## src/rtl/seg_scan_ctrl_pkg.sv

```systemverilog
// Shared types and constants for the multiplexed 7-segment scan controller:
// FSM encoding, hex-to-segment table and segment bit positions.
package seg_scan_ctrl_pkg;

  typedef enum logic [1:0] {
    ST_OFF   = 2'd0,
    ST_BLANK = 2'd1,
    ST_SHOW  = 2'd2
  } state_t;

  localparam int SEG_DP_BIT = 0;
  localparam int SEG_G_BIT  = 1;
  localparam int SEG_A_BIT  = 7;

  // Segments a..g in bits 7..1, bit 0 left clear for the decimal point.
  localparam logic [15:0][7:0] SEG_TABLE = {
    8'h8E, 8'h9E, 8'h7A, 8'h1A, 8'h3E, 8'hEE, 8'hF6, 8'hFE,
    8'hE0, 8'hBE, 8'hB6, 8'h66, 8'hF2, 8'hDA, 8'h60, 8'hFC
  };

  function automatic logic [7:0] seg_lookup(input logic [3:0] hex);
    return SEG_TABLE[hex];
  endfunction

endpackage

```

## src/rtl/seg_decoder.sv

```systemverilog
// Hex nibble to 7-segment pattern; purely combinational, dp bit always 0.
module seg_decoder
  import seg_scan_ctrl_pkg::*;
(
  input  logic [3:0] hex,
  output logic [7:0] seg
);

  assign seg = seg_lookup(hex);

endmodule

```

## src/rtl/seg_scan_ctrl.sv

```systemverilog
// Time-multiplexed hex display scanner: BLANK/SHOW slot per digit, double-
// buffered value committed only at the frame wrap, optional leading-zero blanking.
module seg_scan_ctrl
  import seg_scan_ctrl_pkg::*;
#(
  parameter int NDIG  = 8,
  parameter int SLOT  = 1000,
  parameter int BLANK = 16
) (
  input  logic              clk,
  input  logic              rst_n,
  input  logic              en,
  input  logic              load,
  input  logic [4*NDIG-1:0] value,
  input  logic [NDIG-1:0]   dp,
  input  logic              lz_sup,
  output logic [7:0]        seg,
  output logic [NDIG-1:0]   dig_n,
  output logic              frame_done
);

  localparam int CW = $clog2(SLOT);
  localparam int IW = $clog2(NDIG);
  localparam logic [CW-1:0] BLANK_LAST = CW'(BLANK - 1);
  localparam logic [CW-1:0] SHOW_LAST  = CW'(SLOT - BLANK - 1);
  localparam logic [IW-1:0] IDX_LAST   = IW'(NDIG - 1);

  state_t              state_q, state_d;
  logic [CW-1:0]       cnt_q, cnt_d;
  logic [IW-1:0]       idx_q, idx_d;
  logic [4*NDIG-1:0]   act_val_q, act_val_d, pend_val_q, pend_val_d;
  logic [NDIG-1:0]     act_dp_q, act_dp_d, pend_dp_q, pend_dp_d;
  logic                pend_vld_q, pend_vld_d;
  logic [7:0]          seg_q, seg_d;
  logic [NDIG-1:0]     dig_n_q, dig_n_d;
  logic                wrap;
  logic [NDIG-1:0]     nz_from;
  logic                nz_acc;
  logic [3:0]          cur_hex;
  logic [7:0]          dec_seg;

  assign wrap = en && (state_q == ST_SHOW) && (cnt_q == SHOW_LAST) && (idx_q == IDX_LAST);

  always_comb begin
    state_d    = state_q;
    cnt_d      = cnt_q;
    idx_d      = idx_q;
    act_val_d  = act_val_q;
    act_dp_d   = act_dp_q;
    pend_val_d = pend_val_q;
    pend_dp_d  = pend_dp_q;
    pend_vld_d = pend_vld_q;

    if (load) begin
      pend_val_d = value;
      pend_dp_d  = dp;
      pend_vld_d = 1'b1;
    end

    if (!en) begin
      state_d = ST_OFF;
      cnt_d   = '0;
      idx_d   = '0;
    end else begin
      unique case (state_q)
        ST_OFF: begin
          state_d = ST_BLANK;
          cnt_d   = '0;
        end
        ST_BLANK: begin
          if (cnt_q == BLANK_LAST) begin
            state_d = ST_SHOW;
            cnt_d   = '0;
          end else begin
            cnt_d = cnt_q + CW'(1);
          end
        end
        ST_SHOW: begin
          if (cnt_q == SHOW_LAST) begin
            state_d = ST_BLANK;
            cnt_d   = '0;
            idx_d   = (idx_q == IDX_LAST) ? '0 : idx_q + IW'(1);
          end else begin
            cnt_d = cnt_q + CW'(1);
          end
        end
        default: begin
          state_d = ST_OFF;
          cnt_d   = '0;
          idx_d   = '0;
        end
      endcase
    end

    // A load landing on the wrap edge bypasses pending so it is not lost a frame.
    if (wrap) begin
      if (load) begin
        act_val_d  = value;
        act_dp_d   = dp;
        pend_vld_d = 1'b0;
      end else if (pend_vld_q) begin
        act_val_d  = pend_val_q;
        act_dp_d   = pend_dp_q;
        pend_vld_d = 1'b0;
      end
    end
  end

  // Outputs are decoded from next-state values so they switch on the same edge.
  assign cur_hex = act_val_d[4*int'(idx_d) +: 4];

  seg_decoder u_dec (
    .hex (cur_hex),
    .seg (dec_seg)
  );

  always_comb begin
    nz_from = '0;
    nz_acc  = 1'b0;
    for (int k = NDIG - 1; k >= 0; k--) begin
      nz_acc     = nz_acc | (|act_val_d[4*k +: 4]);
      nz_from[k] = nz_acc;
    end
  end

  always_comb begin
    seg_d   = '0;
    dig_n_d = '1;
    if (state_d == ST_SHOW) begin
      dig_n_d[idx_d] = 1'b0;
      seg_d[SEG_A_BIT:SEG_G_BIT] = dec_seg[SEG_A_BIT:SEG_G_BIT];
      if (lz_sup && (idx_d != '0) && !nz_from[idx_d])
        seg_d[SEG_A_BIT:SEG_G_BIT] = '0;
      seg_d[SEG_DP_BIT] = act_dp_d[idx_d];
    end
  end

  always_ff @(posedge clk or negedge rst_n) begin
    if (!rst_n) begin
      state_q    <= ST_OFF;
      cnt_q      <= '0;
      idx_q      <= '0;
      act_val_q  <= '0;
      act_dp_q   <= '0;
      pend_val_q <= '0;
      pend_dp_q  <= '0;
      pend_vld_q <= 1'b0;
      seg_q      <= '0;
      dig_n_q    <= '1;
    end else begin
      state_q    <= state_d;
      cnt_q      <= cnt_d;
      idx_q      <= idx_d;
      act_val_q  <= act_val_d;
      act_dp_q   <= act_dp_d;
      pend_val_q <= pend_val_d;
      pend_dp_q  <= pend_dp_d;
      pend_vld_q <= pend_vld_d;
      seg_q      <= seg_d;
      dig_n_q    <= dig_n_d;
    end
  end

  assign seg        = seg_q;
  assign dig_n      = dig_n_q;
  assign frame_done = wrap;

endmodule
```

## config.mk

```make
export PLATFORM = asap7
export DESIGN_NAME = seg_scan_ctrl
export DESIGN_NICKNAME = d
export VERILOG_FILES = /design/src/rtl/seg_scan_ctrl_pkg.sv /design/src/rtl/seg_decoder.sv /design/src/rtl/seg_scan_ctrl.sv
export SDC_FILE = /design/constraint.sdc
export NUM_CORES = 1
export LEC_CHECK = 0
export ABC_AREA = 1
export BUFFER_PORTS_ARGS = -buffer_cell BUFx4_ASAP7_75t_R
export CORE_MARGIN = 1
export CORE_UTILIZATION = 56
export CORNER = BC
export DETAILED_ROUTE_END_ITERATION = 6
export GPL_TIMING_DRIVEN = 0
export PLACE_DENSITY = 0.83
export SYNTH_ARGS = -nofsm -noshare
export SYNTH_HDL_FRONTEND = slang
export SYNTH_SLANG_ARGS = --single-unit
```

## constraint.sdc

```tcl
# times in ps, capacitances in fF
create_clock -name clk -period 290 [get_ports clk]
set_input_delay 29 -clock clk [delete_from_list [all_inputs] [get_ports clk]]
set_output_delay 29 -clock clk [all_outputs]
set_load 10 [all_outputs]
```

; Word-level counts from Yosys, hierarchy flattened
; Memories as Yosys holds them, arrays and structs flattened.
; Cells that the tools add are included.
[word_totals]
register_bits = 112
rom_bits = 128
in_bits = 45
elab_cells = 81
mem_count = 1
[op_classes]
addsub = 2
n_lt_le_gt_ge = 3
eq_ne = 6
shifts = 1
muxes = 32
bitwise = 8
n_reduce_logical = 18
[mem_list]
columns = memory, depth, width, read_ports, rd_ports_with_merged_regs, write_ports, line_no
row1 = (name not given), 16, 8, 1, 0, 0, seg_scan_ctrl_pkg.sv:22  ; return SEG_TABLE[hex];
[ops]
columns = operator, n
row1 = $mux 32, 3
row2 = $mux 8, 6
row3 = $reduce_or 4->1, 8
row4 = $shiftx 32x6->4, 1
row5 = $mux 10, 3
row6 = $pmux 10 s2, 1
row7 = $add 10x1->10 const B, 1
row8 = $eq 10x10->1 const B, 1
row9 = $eq 10x4->1 const B, 1
row10 = $mux 3, 3
row11 = $not 8->8, 1
row12 = $mux 1, 7
row13 = $mux 7, 1
row14 = $or 1x1->1, 7
row15 = $bmux 1 s3, 2
row16 = $logic_and 1x1->1, 6
row17 = $mux 2, 3
row18 = $pmux 2 s3, 1
row19 = $pmux 3 s2, 1
row20 = $lt 4x5->1 const B, 1
row21 = $eq 2x2->1 const B, 2
row22 = $lt 3x4->1 const B, 1
row23 = $add 3x1->3 const B, 1
row24 = $demux 1 s3, 1
row25 = 7 further kinds, 7

; Longest topological paths before layout
; Gate-level depths: netlist of the first run.
[logic_depth]
depth_word = 19
depth_mapped = 18
depth_no_buf = 17

; By module
; From an unflattened synthesis of the first run, not the netlist that was laid out.
[unflattened]
hier_cells = 862
hier_area_um2 = 108.825
[by_module_without_submodules]
columns = mod, instances, cells_per_inst, area_each_um2, seq_area_each_um2
row1 = seg_scan_ctrl, 1, 822, 104.451, 42.457
row2 = seg_decoder, 1, 40, 4.374, 0.000

; Worst setup path before layout of the first run
; Ideal clock, no wire load.
[synth_timing]
kind = flip-flop to flip-flop
startpoint = register cnt_q[8]
endpoint = register seg_q[4] (netlist: seg[4])
setup_time_ps = 14.9
arrival_ps = 290.4
setup_slack_ps = -15.3
path_stages_with_launch = 15
n_path_buf = 1
synth_period_minus_slack_ps = 305.3
cell_sequence = DFFASRHQNx1 -> NOR2x2 -> NAND3x1 -> NOR2x2 -> AOI21x1 -> OAI21x1 -> NOR2x2 -> BUFx6f -> NAND2x1 -> AOI21x1 -> NOR2x1 -> NAND2x2 -> XOR2x2 -> OAI21x1 -> NOR2x2
[synth_between]
elab_chain_len = 18
word_cells_on_any_way = 39
[synth_lines]
columns = item, line_no
row1 = "start, declared", seg_scan_ctrl.sv:29  ; logic [CW-1:0] cnt_q, cnt_d;
row2 = "start signal, assigned", seg_scan_ctrl.sv:152  ; cnt_q <= cnt_d;
row3 = $eq 10x10->1, "seg_scan_ctrl.sv:42, seg_scan_ctrl.sv:79"
row4 = $logic_and 1x1->1 (2 in series), seg_scan_ctrl.sv:42  ; assign wrap = en && (state_q == ST_SHOW) && (cnt_q == SHOW_LAST) && (idx_q == IDX_LAST);
row5 = $mux 32, seg_scan_ctrl.sv:96  ; if (wrap) begin
row6 = $reduce_or 4->1, seg_scan_ctrl.sv:121  ; nz_acc = nz_acc | (|act_val_d[4*k +: 4]);
row7 = $or 1x1->1 (7 in series), seg_scan_ctrl.sv:121
row8 = $bmux 1 s3, seg_scan_ctrl.sv:132  ; if (lz_sup && (idx_d != '0) && !nz_from[idx_d])
row9 = $mux 1 (not written as such), seg_scan_ctrl.sv:132
row10 = $logic_not 1->1, seg_scan_ctrl.sv:132
row11 = $logic_and 1x1->1, seg_scan_ctrl.sv:132
row12 = $mux 7, seg_scan_ctrl.sv:132
row13 = $mux 8 (*), seg_scan_ctrl.sv:129  ; if (state_d == ST_SHOW) begin
row14 = named net seg_d[4], seg_scan_ctrl.sv:34  ; logic [7:0] seg_q, seg_d;
row15 = "end signal, assigned", seg_scan_ctrl.sv:159  ; seg_q <= seg_d;
row16 = "end, declared", seg_scan_ctrl.sv:34
; Mark *: on every way through the listed nets, which the timed path passes. The rest lies on a longest branch. The select of a mux whose other input is x is not followed.
; A chain may end at the register's enable or synchronous reset.

; Worst setup path after layout of the first run
[layout_timing]
startpoint = register cnt_q[0]
endpoint = register seg_q[2] (netlist: seg[2])
; Same word-level chain as after synthesis.

==> results of run 1 <==
-- Yosys cell counts (7+ instances only) --
master	n
AND3x1_ASAP7_75t_R	16
NAND2x2_ASAP7_75t_R	9
OAI22x1_ASAP7_75t_R	7
BUFx2_ASAP7_75t_R	24
NAND2x1_ASAP7_75t_R	85
INVx2_ASAP7_75t_R	12
AO21x1_ASAP7_75t_R	83
OA21x2_ASAP7_75t_R	8
AOI21x1_ASAP7_75t_R	78
NOR2x1_ASAP7_75t_R	135
OAI21x1_ASAP7_75t_R	76
INVx1_ASAP7_75t_R	134
NOR2x2_ASAP7_75t_R	19
NOR3x1_ASAP7_75t_R	30
BUFx3_ASAP7_75t_R	10
NAND3x1_ASAP7_75t_R	8
DFFASRHQNx1_ASAP7_75t_R	112
AND2x2_ASAP7_75t_R	50
-- cells by family (layout without fill, tap and decap cells) --
| logic type | count (synthesis) | count (layout) | synth area share [%] |
|---|---|---|---|
| buffers and inverters | 189 | 326 | 8.96 |
| other | 1 | 112 | 0.0373 |
| AO/OA/AOI/OAI | 256 | 256 | 23.5 |
| XOR/XNOR | 3 | 3 | 0.411 |
| flip-flops | 112 | 112 | 36.3 |
| AND/OR/NAND/NOR | 356 | 356 | 30.8 |
-- final cells by class --
class	count	area, um^2
fill	1095	66.2
clock buffer	14	1.81
clock inverter	2	0.204
multi-input combinational	615	65.2
buffer	42	4.05
inverter	147	6.68
tie	112	4.90
tap	106	3.09
timing repair buffer	121	11.8
sequential	112	42.5
-- worst max-delay path: stages, from the launching register on --
cell and delay (ps):
DFFASRHQNx1_ASAP7_75t_R 57, NOR2x1_ASAP7_75t_R 21, NAND2x2_ASAP7_75t_R 11, BUFx3_ASAP7_75t_R 19, NOR2x2_ASAP7_75t_R 12, AOI21x1_ASAP7_75t_R 10
OAI21x1_ASAP7_75t_R 16, NOR2x2_ASAP7_75t_R 21, BUFx6f_ASAP7_75t_R 22, NOR2x1_ASAP7_75t_R 9, OAI21x1_ASAP7_75t_R 8, NAND2x1_ASAP7_75t_R 15
NOR2x2_ASAP7_75t_R 18, AO21x2_ASAP7_75t_R 26, AND2x2_ASAP7_75t_R 19, NOR2x2_ASAP7_75t_R 7
-- sequential cells by signal, summed over array words and instances, names as in the netlist --
| signal | flops |
|---|---|
| pend_val_q | 32 |
| act_dp_q | 8 |
| cnt_q | 10 |
| act_val_q | 32 |
| pend_dp_q | 8 |
| dig_n | 8 |
| seg | 8 |
| idx_q | 3 |
| pend_vld_q | 1 |
| state_q | 2 |
-- path summary, 6_finish.rpt --
path	from	end	slack, ps	cells after the start
worst min-delay path	value[23]	pend_val_q[23]	4	3
min in group asynchronous	rst_n	pend_val_q[7]	11	1
worst min register to register	act_dp_q[7]	act_dp_q[7]	35	1
worst max register to register	cnt_q[0]	seg[2]	-24	15
max in group asynchronous	rst_n	dig_n[2]	173	1
worst max-delay path	cnt_q[0]	seg[2]	-24	15
-- cell usage in the layout, fill, tap and decap left out, types with 13 or more instances in the layout --
master	n
DFFASRHQNx1_ASAP7_75t_R	112
BUFx2_ASAP7_75t_R	25
NOR2x1_ASAP7_75t_R	130
INVx1_ASAP7_75t_R	131
NAND2x2_ASAP7_75t_R	13
NOR3x1_ASAP7_75t_R	29
INVx2_ASAP7_75t_R	15
TIEHIx1_ASAP7_75t_R	112
AND3x1_ASAP7_75t_R	16
NAND2x1_ASAP7_75t_R	81
AOI21x1_ASAP7_75t_R	78
AND2x2_ASAP7_75t_R	50
BUFx3_ASAP7_75t_R	62
AO21x1_ASAP7_75t_R	83
NOR2x2_ASAP7_75t_R	24
OAI21x1_ASAP7_75t_R	76
BUFx4_ASAP7_75t_R	68
BUFx6f_ASAP7_75t_R	13
-- where the power goes --
part | switching, mW | internal (mW)
Combinational | 0.0942 | 0.0709
Sequential | 0.0120 | 0.430
Clock | 0.198 | 0.162
-- routing by layer --
layer | vias up | wire (um) | part of all wire, %
M7 | - | 0 | 0
M6 | 0 | 0 | 0
M5 | 0 | 58 | 2.3
M4 | 65 | 276 | 11
M3 | 572 | 1310 | 51
M2 | 4736 | 898 | 35
M1 | 3259 | - | -
-- timing repair --
action	in CTS	in global routing
endpoints found under the hold margin	2	0
cloned	4	1
hold buffers	2	0
gates resized for setup	22	2
setup buffers	48	7
pin swaps	23	17
endpoints found under the setup margin	7	7
-- metrics by stage --
stage	TNS, ps	total power, mW
floorplan	-40.4	0.573
global placement	-216	0.615
detailed placement	-220	0.617
CTS	-110	0.968
global route	-215	0.992
finish	-148	0.967
==> impl_summary.md, run 1 <==
Status
The flow ran to the end, but the final reports show violations. The checks that failed: negative setup slack.

Global route
The overall fraction of global-route tracks in use is about an eighth. The number of global-route vias before repair came to 8031. The global-route wire length before repair is about 4 mm. The global-route congestion overflow total is 0.

The layer flagged by global routing as most heavily used is M2. For this run, global-route usage on M2 was measured as 28.4%. The M4 routing resource usage after global routing is approximately 2.2%. The M3 global-route usage is about a quarter. The maximum number of pins on one net before global-route repair is between 100 and 150.

CTS
The worst-skew pair later-pin latency is 53 ps. The maximum root-to-sink buffer count is 2. Clock-pin slew was measured on the worst setup and hold paths at about 27 ps.

The clock drives about 110 sinks. The clock tree from TritonCTS is done. The clock root buffer master is BUFx4_ASAP7_75t_R.

The TritonCTS buffer count is 9. The count of H-tree levels built during CTS is 3.

Floorplan
The number of placement rows is between 50 and 60. The total area inside the core boundary comes to 206 um^2. The die covers about 270 um^2. The top-level port count is just over 60. The initial utilization of the core area, before any placement, comes to between 50% and 60%.

The die is 16.5 um wide. The floorplan die height is between 15 and 20 um.

Placed design
Counting tap cells, the placed design contains a total of roughly 1200 instances. The placer congestion estimate is 0.591. The instance area at placement is about 130 um^2. The worst setup timing slack at the placement stage is -38.9 ps. The total of buffers placed on input and output ports is 59.

The total half-perimeter wirelength after legalization and detailed placement is around 1.8 mm.

STA
The total of endpoints with negative setup slack in the final report is 7. On the final layout, the worst hold slack is 4.13 ps. Across all setup checks in the final design, the least slack found is -24.0 ps. For the pin with the worst max-slew slack, the measured transition is around 250 ps.

Between clock sinks in the finished design, the worst skew comes to just under 6 ps. Setup repair after global routing could not meet its margin everywhere. The final cycle utilization of the critical path is 108%. For the finished layout, the period the worst path requires is 314 ps. The final hold violation count is 0. The remaining max-slew budget at the tightest pin is 20.5%. The highest clock rate is 3190 MHz. The count of final max-slew check failures is 0.

Power and ir drop
Power spread over the standard cell area amounts to ~7000 nW/um^2. The analysis attributes to cell leakage a power of 81.4 nW. The maximum resistive drop on vdd is 2.83 mV.

Route
The remaining number of nets flagged by the antenna check after routing is 0. The violation count after the first detailed-route iteration is 172. The total wirelength of the detailed-routed design is 2.54 mm.

The number of optimization iterations in the first detailed-route pass is 4. The via density per instance is 6.79. The routed layout has 8632 vias. The DRC violation count after routing is 0. Dividing the detail-routed wire length by the instance count gives roughly 2.0 um.

Logic synthesis
The largest total area in the synthesized netlist belongs to DFFASRHQNx1_ASAP7_75t_R. The top cell type by area accounts for a little over a third of the synthesized area. The netlist uses 33 different library cells. The synthesis-stage register bit count is 112. After synthesis, the cell types taking the most area are DFFASRHQNx1_ASAP7_75t_R 36%, NOR2x1_ASAP7_75t_R 10%, AOI21x1_ASAP7_75t_R 7.8%, OAI21x1_ASAP7_75t_R 7.6%, NAND2x1_ASAP7_75t_R 6.3%. The leading register cell type out of synthesis is DFFASRHQNx1_ASAP7_75t_R. The mean area per synthesized cell is between 0.1 and 0.15 um^2. Counting flops with an async set or reset pin after synthesis yields a share of between 90% and 100%. Counting every instance in the synthesized netlist gives 917. The total standard cell area after synthesis is 117 um^2. For this run, the number of Yosys warnings is 1. For this run, the register share of the synthesized area comes to between 30 and 40%.

Setup path
The maximum net fanout on the critical path is 7. STA classifies the critical path endpoint as a flop. The arrival time at the worst endpoint is between 300 and 400 ps.

The worst setup path is of the flop to flop kind. STA classifies the critical path startpoint as a flop. Data on the critical path is required at its endpoint by approximately 330 ps.

Layout
The number of nets in the layout is roughly 1200. After routing the design area is ~140 um^2. The synthesis-to-finish area growth is 19.6%. Cells fill around two thirds of the core in the end.

The share of layout cells above drive strength 1 is about 26%. The final instance count without filler cells is about 1300. The number of antenna diodes in the final layout is 0.

Worst hold path
The worst hold path class is input pin to flop.

Run
Across the run, the number of max-cap violations was 0.
Note: power is estimated with default switching activity, not from simulation.
==> inputs of run 2 (changes only) <==
--- a/config.mk
+++ b/config.mk
@@ -8,11 +8,13 @@
 export ABC_AREA = 1
 export BUFFER_PORTS_ARGS = -buffer_cell BUFx4_ASAP7_75t_R
 export CORE_MARGIN = 1
-export CORE_UTILIZATION = 56
+export CORE_UTILIZATION = 55
 export CORNER = BC
 export DETAILED_ROUTE_END_ITERATION = 6
 export GPL_TIMING_DRIVEN = 0
-export PLACE_DENSITY = 0.83
+export PLACE_DENSITY = 0.82
 export SYNTH_ARGS = -nofsm -noshare
 export SYNTH_HDL_FRONTEND = slang
+export SYNTH_HIERARCHICAL = 1
+export SYNTH_MINIMUM_KEEP_SIZE = 0
 export SYNTH_SLANG_ARGS = --single-unit
==> impl_summary.md, run 2 <==
Layout
The library cells used most frequently in the layout, excluding fill and tap cells, are 128 x NAND2x1_ASAP7_75t_R, 127 x INVx1_ASAP7_75t_R, 122 x AO21x1_ASAP7_75t_R. The final instance count without filler cells was 1208 (-5.0%). The number of diodes added for antenna fixing was 0 (unchanged). The largest registers in the layout are act_val_q x32, pend_val_q x32, cnt_q x10.

The number of nets in the layout is 1147 (-4.8%). The area growth from synthesis to layout is 20.1%. The share of layout cells above drive strength 1 is 26.9% (+0.93 points). The fill cell instance count of the final layout came to 1049 (-4.2%). The area of the multi-input gates came to 56.4 um^2 (-13%). The final core utilization is 67.8% (-0.077 points).

The library cell used most frequently in the layout, excluding fill and tap cells, is NAND2x1_ASAP7_75t_R. The final instance area came to 131 um^2 (-6.8%). The sequential cell area in the final layout is 42.5 um^2 (unchanged).

Route
The number of optimization iterations in the first detailed-route pass is 4 (unchanged). The via count of the routed design came to 7883 (-8.7%). The total wirelength of the detailed-routed design came to 2.18 mm (-14%).

The DRC violation count after routing is 0 (unchanged). The remaining number of nets flagged by the antenna check after routing is 0 (unchanged). The violation count after the first detailed-route iteration came to 181 (+5.2%). The wire length per cell was 1.80 um (-9.8%).

The via density per instance is 6.53 (-3.9%).

Floorplan
The overall die area is 258 um^2 (-4.8%). The initial core utilization came to 56.5% (-0.30 points). The top-level port count was 62 (unchanged). The number of placement rows came to 51 (-3.8%). The floorplan die height is 16.1 um (-2.4%).

The area of the core is 193 um^2 (-6.7%). The die extent in x is 16.1 um (-2.4%).

STA
The post-layout minimum cycle time is 351 ps (+36.8 ps). Setup repair after global routing could not meet its margin everywhere. The final cycle utilization of the critical path is 121% (+13 points). The post-route clock skew is 5.01 ps (-0.860 ps). The pin slew with the least headroom to its limit came to 284 ps (+29.3 ps). The hold slack is 5.09 ps (+0.958 ps). The worst path setup slack after routing is -60.8 ps (-36.8 ps). The accumulated negative setup slack is -413 ps (-264 ps). The count of final max-slew check failures is 0 (unchanged). The highest clock rate was 2850 MHz (-10%). The final hold violation count is 0 (unchanged). The total of endpoints with negative setup slack in the final report is 7 (unchanged). The remaining max-slew budget at the tightest pin came to 11.4% (-9.2 points).

Logic synthesis
The total standard cell area after synthesis is 109 um^2 (-7.1%). The number of synthesis warnings is 33 (+32). The mean area per synthesized cell is 0.126 um^2 (-1.1%).

The number of instances in the synthesized netlist is 861 (-6.1%).

Global route
The maximum number of pins on one net before global-route repair came to 113 (unchanged). The global-route congestion overflow total is 0 (unchanged). The global-route wire length before repair is 3.53 mm (-13%). The number of global-route vias before repair is 7288 (-9.3%). The overall fraction of global-route tracks in use is 10.4% (-1.5 points).

CTS
The worst-skew pair later-pin latency is 52 ps (-2 ps). The TritonCTS buffer count came to 9 (unchanged). The clock slew at the register clock pins of the worst setup and hold paths is 26 ps (about the same). The number of clock sinks came to 112 (unchanged). The maximum root-to-sink buffer count was 2 (unchanged). The clock root buffer master is BUFx4_ASAP7_75t_R. The count of H-tree levels built during CTS is 3 (unchanged). TritonCTS built the clock tree.

Placed design
The placer congestion estimate is 0.582 (-1.6%). The instance area at placement is 123 um^2 (-6.4%). The worst setup timing slack at the placement stage is -77.2 ps (-38.3 ps). The instance count after placement with tap cells included is 1132 (-5.1%). The total half-perimeter wirelength after legalization and detailed placement came to 1.56 mm (-15%). The total of buffers placed on input and output ports is 59 (unchanged).

Setup path
The worst setup path is launched from a flop. The critical-path cell with the highest stage delay is DFFASRHQNx1_ASAP7_75t_R. The total buffers and inverters traversed by the critical path came to 5 (+3).

The data required time of the worst path was 327 ps (-2 ps). The kind of cell with the highest combined delay along the critical path is simple AND/OR/NAND/NOR gates. The most numerous cell type found on the critical path is NAND2x1_ASAP7_75t_R. The largest incremental delay on the critical path is 56 ps (about the same).

The maximum net fanout on the critical path is 6 (-1). The endpoint type of the worst setup path is a flop. The signal on the critical path passes through NOR2x2 > INVx4 > NOR2x2 > AND4x1 > BUFx6f > NAND2x2 > BUFx12f > AO21x1 > NAND2x1 > NAND2x1 > AO21x1 > AO21x1 > NAND2x1 > BUFx12 > INVx8 > AOI21x1 > NOR2x2 > AOI21x1 > NAND2x1 > AOI21x1.

The worst setup path is of the flop to flop kind. The arrival time at the worst endpoint was 388 ps (+35 ps).

Power and ir drop
The leakage power came to 79.3 nW (-2.6%). The maximum resistive drop on vdd was 2.65 mV (-6.3%). The total power draw is 911 uW (-5.8%).

The power per standard cell area came to 6970 nW/um^2 (+0.98%).

Status
The run finished, with violations left. The final reports fail on negative setup slack.

Run
The number of max-capacitance violations reported is 0 (unchanged).

Worst hold path
The worst hold path class is input pin to flop.
[run 2: repair_timing]
| item | CTS | global route |
|---|---|---|
| pin swaps | 22 | 14 |
| setup buffers | 38 | 12 |
| hold buffers | 9 | 0 |
| cloned | 2 | 0 |
| setup endpoints to repair | 9 | 8 |
| gates resized for setup | 10 | 7 |
| hold endpoints to repair | 10 | 0 |
[run 2: routing by layer]
| layer | part of all wire, % | routed length (um) | GRT usage, % | up-vias |
|---|---|---|---|---|
| M1 | - | - | - | 3067 |
| M7 | 0 | 0 | 0 | - |
| M2 | 36 | 785 | 24.8 | 4312 |
| M5 | 2.3 | 51 | 2.27 | 0 |
| M6 | 0 | 0 | 0 | 0 |
| M4 | 10 | 227 | 2.23 | 43 |
| M3 | 51 | 1110 | 21.5 | 461 |
[run 2: final timing paths]
kind	start	end	slack, ps	cells past startpoint
worst min-delay path	value[28]	pend_val_q[28]	5	3
worst max-delay path	cnt_q[0]	seg[2]	-61	20
worst min register to register	pend_val_q[11]	pend_val_q[11]	38	1
worst max register to register	cnt_q[0]	seg[2]	-61	20
max in group asynchronous	rst_n	pend_val_q[30]	205	1
min in group asynchronous	rst_n	pend_dp_q[2]	6	1
[run 2: worst min-delay path, stage by stage]
cell and delay (ps):
BUFx4_ASAP7_75t_R 15, AND2x2_ASAP7_75t_R 14, AO21x1_ASAP7_75t_R 13
[run 2: final cells by class]
type	count	area share, %
well taps	102	2.28
multi-input cells	566	43.2
tie cells	112	3.75
plain buffers	40	3.33
flip-flops and latches	112	32.5
clock inverters	2	0.134
clock buffers	13	1.08
repair buffers	120	8.72
inverters	141	5.02
[run 2: report_power, final]
part | internal, mW | leakage (nW) | switching, mW | total, mW
clock | 0.119 | 1.21 | 0.189 | 0.308
sequential | 0.432 | 12.7 | 0.0125 | 0.444
combinational | 0.0736 | 65.4 | 0.0850 | 0.159
==> inputs of run 3 (changes only) <==
--- a/config.mk
+++ b/config.mk
@@ -8,13 +8,12 @@
 export ABC_AREA = 1
 export BUFFER_PORTS_ARGS = -buffer_cell BUFx4_ASAP7_75t_R
 export CORE_MARGIN = 1
-export CORE_UTILIZATION = 55
+export CORE_UTILIZATION = 56
 export CORNER = BC
+export CTS_CLUSTER_DIAMETER = 15
 export DETAILED_ROUTE_END_ITERATION = 6
 export GPL_TIMING_DRIVEN = 0
-export PLACE_DENSITY = 0.82
+export PLACE_DENSITY = 0.83
 export SYNTH_ARGS = -nofsm -noshare
 export SYNTH_HDL_FRONTEND = slang
-export SYNTH_HIERARCHICAL = 1
-export SYNTH_MINIMUM_KEEP_SIZE = 0
 export SYNTH_SLANG_ARGS = --single-unit
==> constraint.sdc (replaced) <==
# times in ps, capacitances in fF
create_clock -name clk -period 300 [get_ports clk]
set_input_delay 30 -clock clk [delete_from_list [all_inputs] [get_ports clk]]
set_output_delay 30 -clock clk [all_outputs]
set_load 10 [all_outputs]
==> impl_summary.md, run 3 (synthesis results as in run 1) <==
Global route
The number of global-route vias before repair is 8088 (+11%). The global-route wire length before repair was 4.05 mm (+15%). The overall fraction of global-route tracks in use was 11.9% (+1.5 points). The maximum number of pins on one net before global-route repair is 113 (unchanged).

The global-route congestion overflow total is 0 (unchanged).

Status
The checks that failed: negative setup slack. The run finished, with violations left.

Layout
Leaving out fill and tap cells, the most frequent cell in the layout is INVx1_ASAP7_75t_R. The final instance count without filler cells is 1270 (+5.1%). The fill cell instance count of the final layout came to 1081 (+3.1%).

The final instance area came to 140 um^2 (+7.1%). In the layout the commonest cells are 131 x INVx1_ASAP7_75t_R, 129 x NOR2x1_ASAP7_75t_R, 112 x DFFASRHQNx1_ASAP7_75t_R, 112 x TIEHIx1_ASAP7_75t_R, 83 x AO21x1_ASAP7_75t_R. In the final layout, the registers with the most flip-flops are act_val_q x32, pend_val_q x32, cnt_q x10. The sequential cell area in the final layout is 42.5 um^2 (unchanged). The number of nets in the layout is 1205 (+5.1%). The number of diodes added for antenna fixing is 0 (unchanged). The synthesis-to-finish area growth is 19.5%. The share of layout cells above drive strength 1 is 26.0% (-0.82 points). The area of the multi-input gates is 65.4 um^2 (+16%).

STA
The remaining max-slew budget at the tightest pin is 56.6% (+45 points). The total of endpoints with negative setup slack in the final report is 7 (unchanged). The pin slew with the least headroom to its limit is 139 ps (-145 ps).

The final cycle utilization of the critical path came to 104% (-17 points). The post-route clock skew is 5.22 ps (+0.204 ps). The highest clock rate was 3190 MHz (+12%). The count of final max-slew check failures is 0 (unchanged). The final hold violation count is 0 (unchanged). The post-layout minimum cycle time is 313 ps (-37.6 ps).

Setup repair after global routing could not meet its margin everywhere. The worst path setup slack after routing is -13.2 ps (+47.6 ps).

CTS
The clock tree from TritonCTS is done. The clock root buffer master is BUFx4_ASAP7_75t_R. The TritonCTS buffer count is 9 (unchanged). The clock slew at the register clock pins of the worst setup and hold paths is 25 ps (about the same). The worst-skew pair later-pin latency came to 52 ps (about the same).

The number of clock sinks came to 112 (unchanged). The count of H-tree levels built during CTS is 3 (unchanged). The maximum root-to-sink buffer count is 2 (unchanged).

Setup path
The slowest stage of the critical path belongs to the cell DFFASRHQNx1_ASAP7_75t_R. The signal on the critical path passes through INVx2 > NOR2x2 > BUFx6f > NAND3x2 > NOR2x2 > AOI21x1 > OAI21x1 > NOR2x2 > BUFx6f > NAND2x1 > AOI21x1 > NOR2x1 > NAND2x2 > XOR2x2 > OAI21x1 > NOR2x2. The worst setup path is launched from a flop. The arrival time at the worst endpoint is 352 ps (-36 ps). The critical register-to-register path startpoint is cnt_q[5].

Counting stages on the worst path, the most repeated cell is NOR2x2_ASAP7_75t_R. The endpoint type of the worst setup path is a flop. The largest incremental delay on the critical path was 52 ps (-4 ps). The total buffers and inverters traversed by the critical path is 3 (-2). The class of the most critical setup path is flop to flop. The maximum net fanout on the critical path is 10 (+4). The critical path starts at cnt_q[5]. The critical path's top delay family is simple AND/OR/NAND/NOR gates.

The data required time of the worst path was 339 ps (+12 ps).

Placed design
The placer congestion estimate is 0.599 (+3.0%). The instance count after placement with tap cells included came to 1193 (+5.4%). The total of buffers placed on input and output ports came to 59 (unchanged). The instance area at placement is 131 um^2 (+6.7%). The total half-perimeter wirelength after legalization and detailed placement came to 1.86 mm (+19%).

Run
The number of max-capacitance violations reported is 0 (unchanged).

Route
The top layer used by detailed routing is M5. The wire length per cell is 2.02 um (+12%). The total wirelength of the detailed-routed design is 2.57 mm (+18%). The DRC violation count after routing is 0 (unchanged). The M2 wire length is 895 um (+14%). The via count of the routed design came to 8679 (+10%).

The violation count after the first detailed-route iteration is 163 (-9.9%). The via density per instance is 6.83 (+4.7%). The routed length on M3 is 1.32 mm (+18%). The M4 routed wirelength came to 285 um (+26%).

The number of optimization iterations in the first detailed-route pass came to 6 (+2). The remaining number of nets flagged by the antenna check after routing was 0 (unchanged).

Floorplan
The area of the core is 206 um^2 (+7.1%). The top-level port count is 62 (unchanged). The overall die area is 271 um^2 (+5.0%).

The initial core utilization is 56.8% (+0.30 points). The floorplan die height is 16.5 um (+2.5%). The die extent in x is 16.5 um (+2.5%).

The number of placement rows is 53 (+3.9%).

Power and ir drop
The power per standard cell area came to 6250 nW/um^2 (-10%). The maximum resistive drop on vdd is 2.41 mV (-9.0%). The total power draw is 874 uW (-4.0%). The leakage power came to 81.1 nW (+2.3%).

Worst hold path
The startpoint identified for the worst hold timing path is value[3]. The worst hold path class is input pin to flop.
==> run 3: changes by cell type in the layout (fill, tap and decap cells not counted), moves of 8 or more <==
cell,delta
NOR2x2_ASAP7_75t_R,+14
NOR3x1_ASAP7_75t_R,+27
NOR2x1_ASAP7_75t_R,+60
AO21x1_ASAP7_75t_R,-39
OAI21x1_ASAP7_75t_R,+13
AOI21x1_ASAP7_75t_R,+42
OA21x2_ASAP7_75t_R,-12
NAND3x1_ASAP7_75t_R,-8
NAND2x1_ASAP7_75t_R,-47
==> run 3: stage by stage <==
step                setup slack [ps]  setup TNS [ps]  hold WS, ps  util [%]
global route                   -24.7            -154         2.98      67.8
global placement               -28.4            -147         35.0      63.7
detailed placement             -30.5            -156         35.1      63.7
CTS                            -11.6           -62.5       0.0330      66.4
floorplan                      -2.41           -3.18         4.21         -
finish                         -13.2           -73.6         5.50      67.8
==> run 3: path summary, 6_finish.rpt <==
path,to,slack [ps],cells past startpoint
setup / recovery,seg[4],-13,16
hold / removal,pend_val_q[3],5,3
setup reg to reg,seg[4],-13,16
hold reg to reg,act_dp_q[7],36,1
max in group asynchronous,dig_n[2],178,4
min in group asynchronous,pend_val_q[2],8,3
==> run 3: layout make-up <==
class	instances	share of cell area, %
inverter	147	4.77
tap	106	2.21
tie	112	3.50
clock inverter	4	0.260
timing repair buffer	121	8.54
multi-input combinational	615	46.7
sequential	112	30.3
buffer	42	2.91
clock buffer	11	0.761
==> run 3: repair_timing <==
action,CTS,global route
hold endpoints to repair,1,32
cloned,3,0
hold buffers,1,4
endpoints found under the setup margin,7,7
pin swaps,17,25
gates resized for setup,17,10
setup buffers,34,20
==> run 3: report_power, final <==
group / leakage (nW) / internal [mW] / total (mW) / switching, mW
logic: 67.4 / 0.0709 / 0.163 / 0.0923
registers: 12.6 / 0.415 / 0.426 / 0.0114
clock network: 1.05 / 0.0906 / 0.285 / 0.194
total: 81.1 / 0.576 / 0.874 / 0.298
==> run 3: layer usage <==
layer,vias to the layer above,global-route usage [%]
M5,0,2.65
M3,608,24.6
M6,0,0
M2,4741,28.7
M1,3258,-
M4,72,2.18
M7,-,0
==> run 3: worst register-to-register path, stage by stage (launching register included) <==
cell and delay, ps:
DFFASRHQNx1_ASAP7_75t_R 52, INVx2_ASAP7_75t_R 16, NOR2x2_ASAP7_75t_R 13, BUFx6f_ASAP7_75t_R 17, NAND3x2_ASAP7_75t_R 14, NOR2x2_ASAP7_75t_R 17
AOI21x1_ASAP7_75t_R 13, OAI21x1_ASAP7_75t_R 16, NOR2x2_ASAP7_75t_R 18, BUFx6f_ASAP7_75t_R 21, NAND2x1_ASAP7_75t_R 13, AOI21x1_ASAP7_75t_R 10
NOR2x1_ASAP7_75t_R 15, NAND2x2_ASAP7_75t_R 18, XOR2x2_ASAP7_75t_R 30, OAI21x1_ASAP7_75t_R 10, NOR2x2_ASAP7_75t_R 9
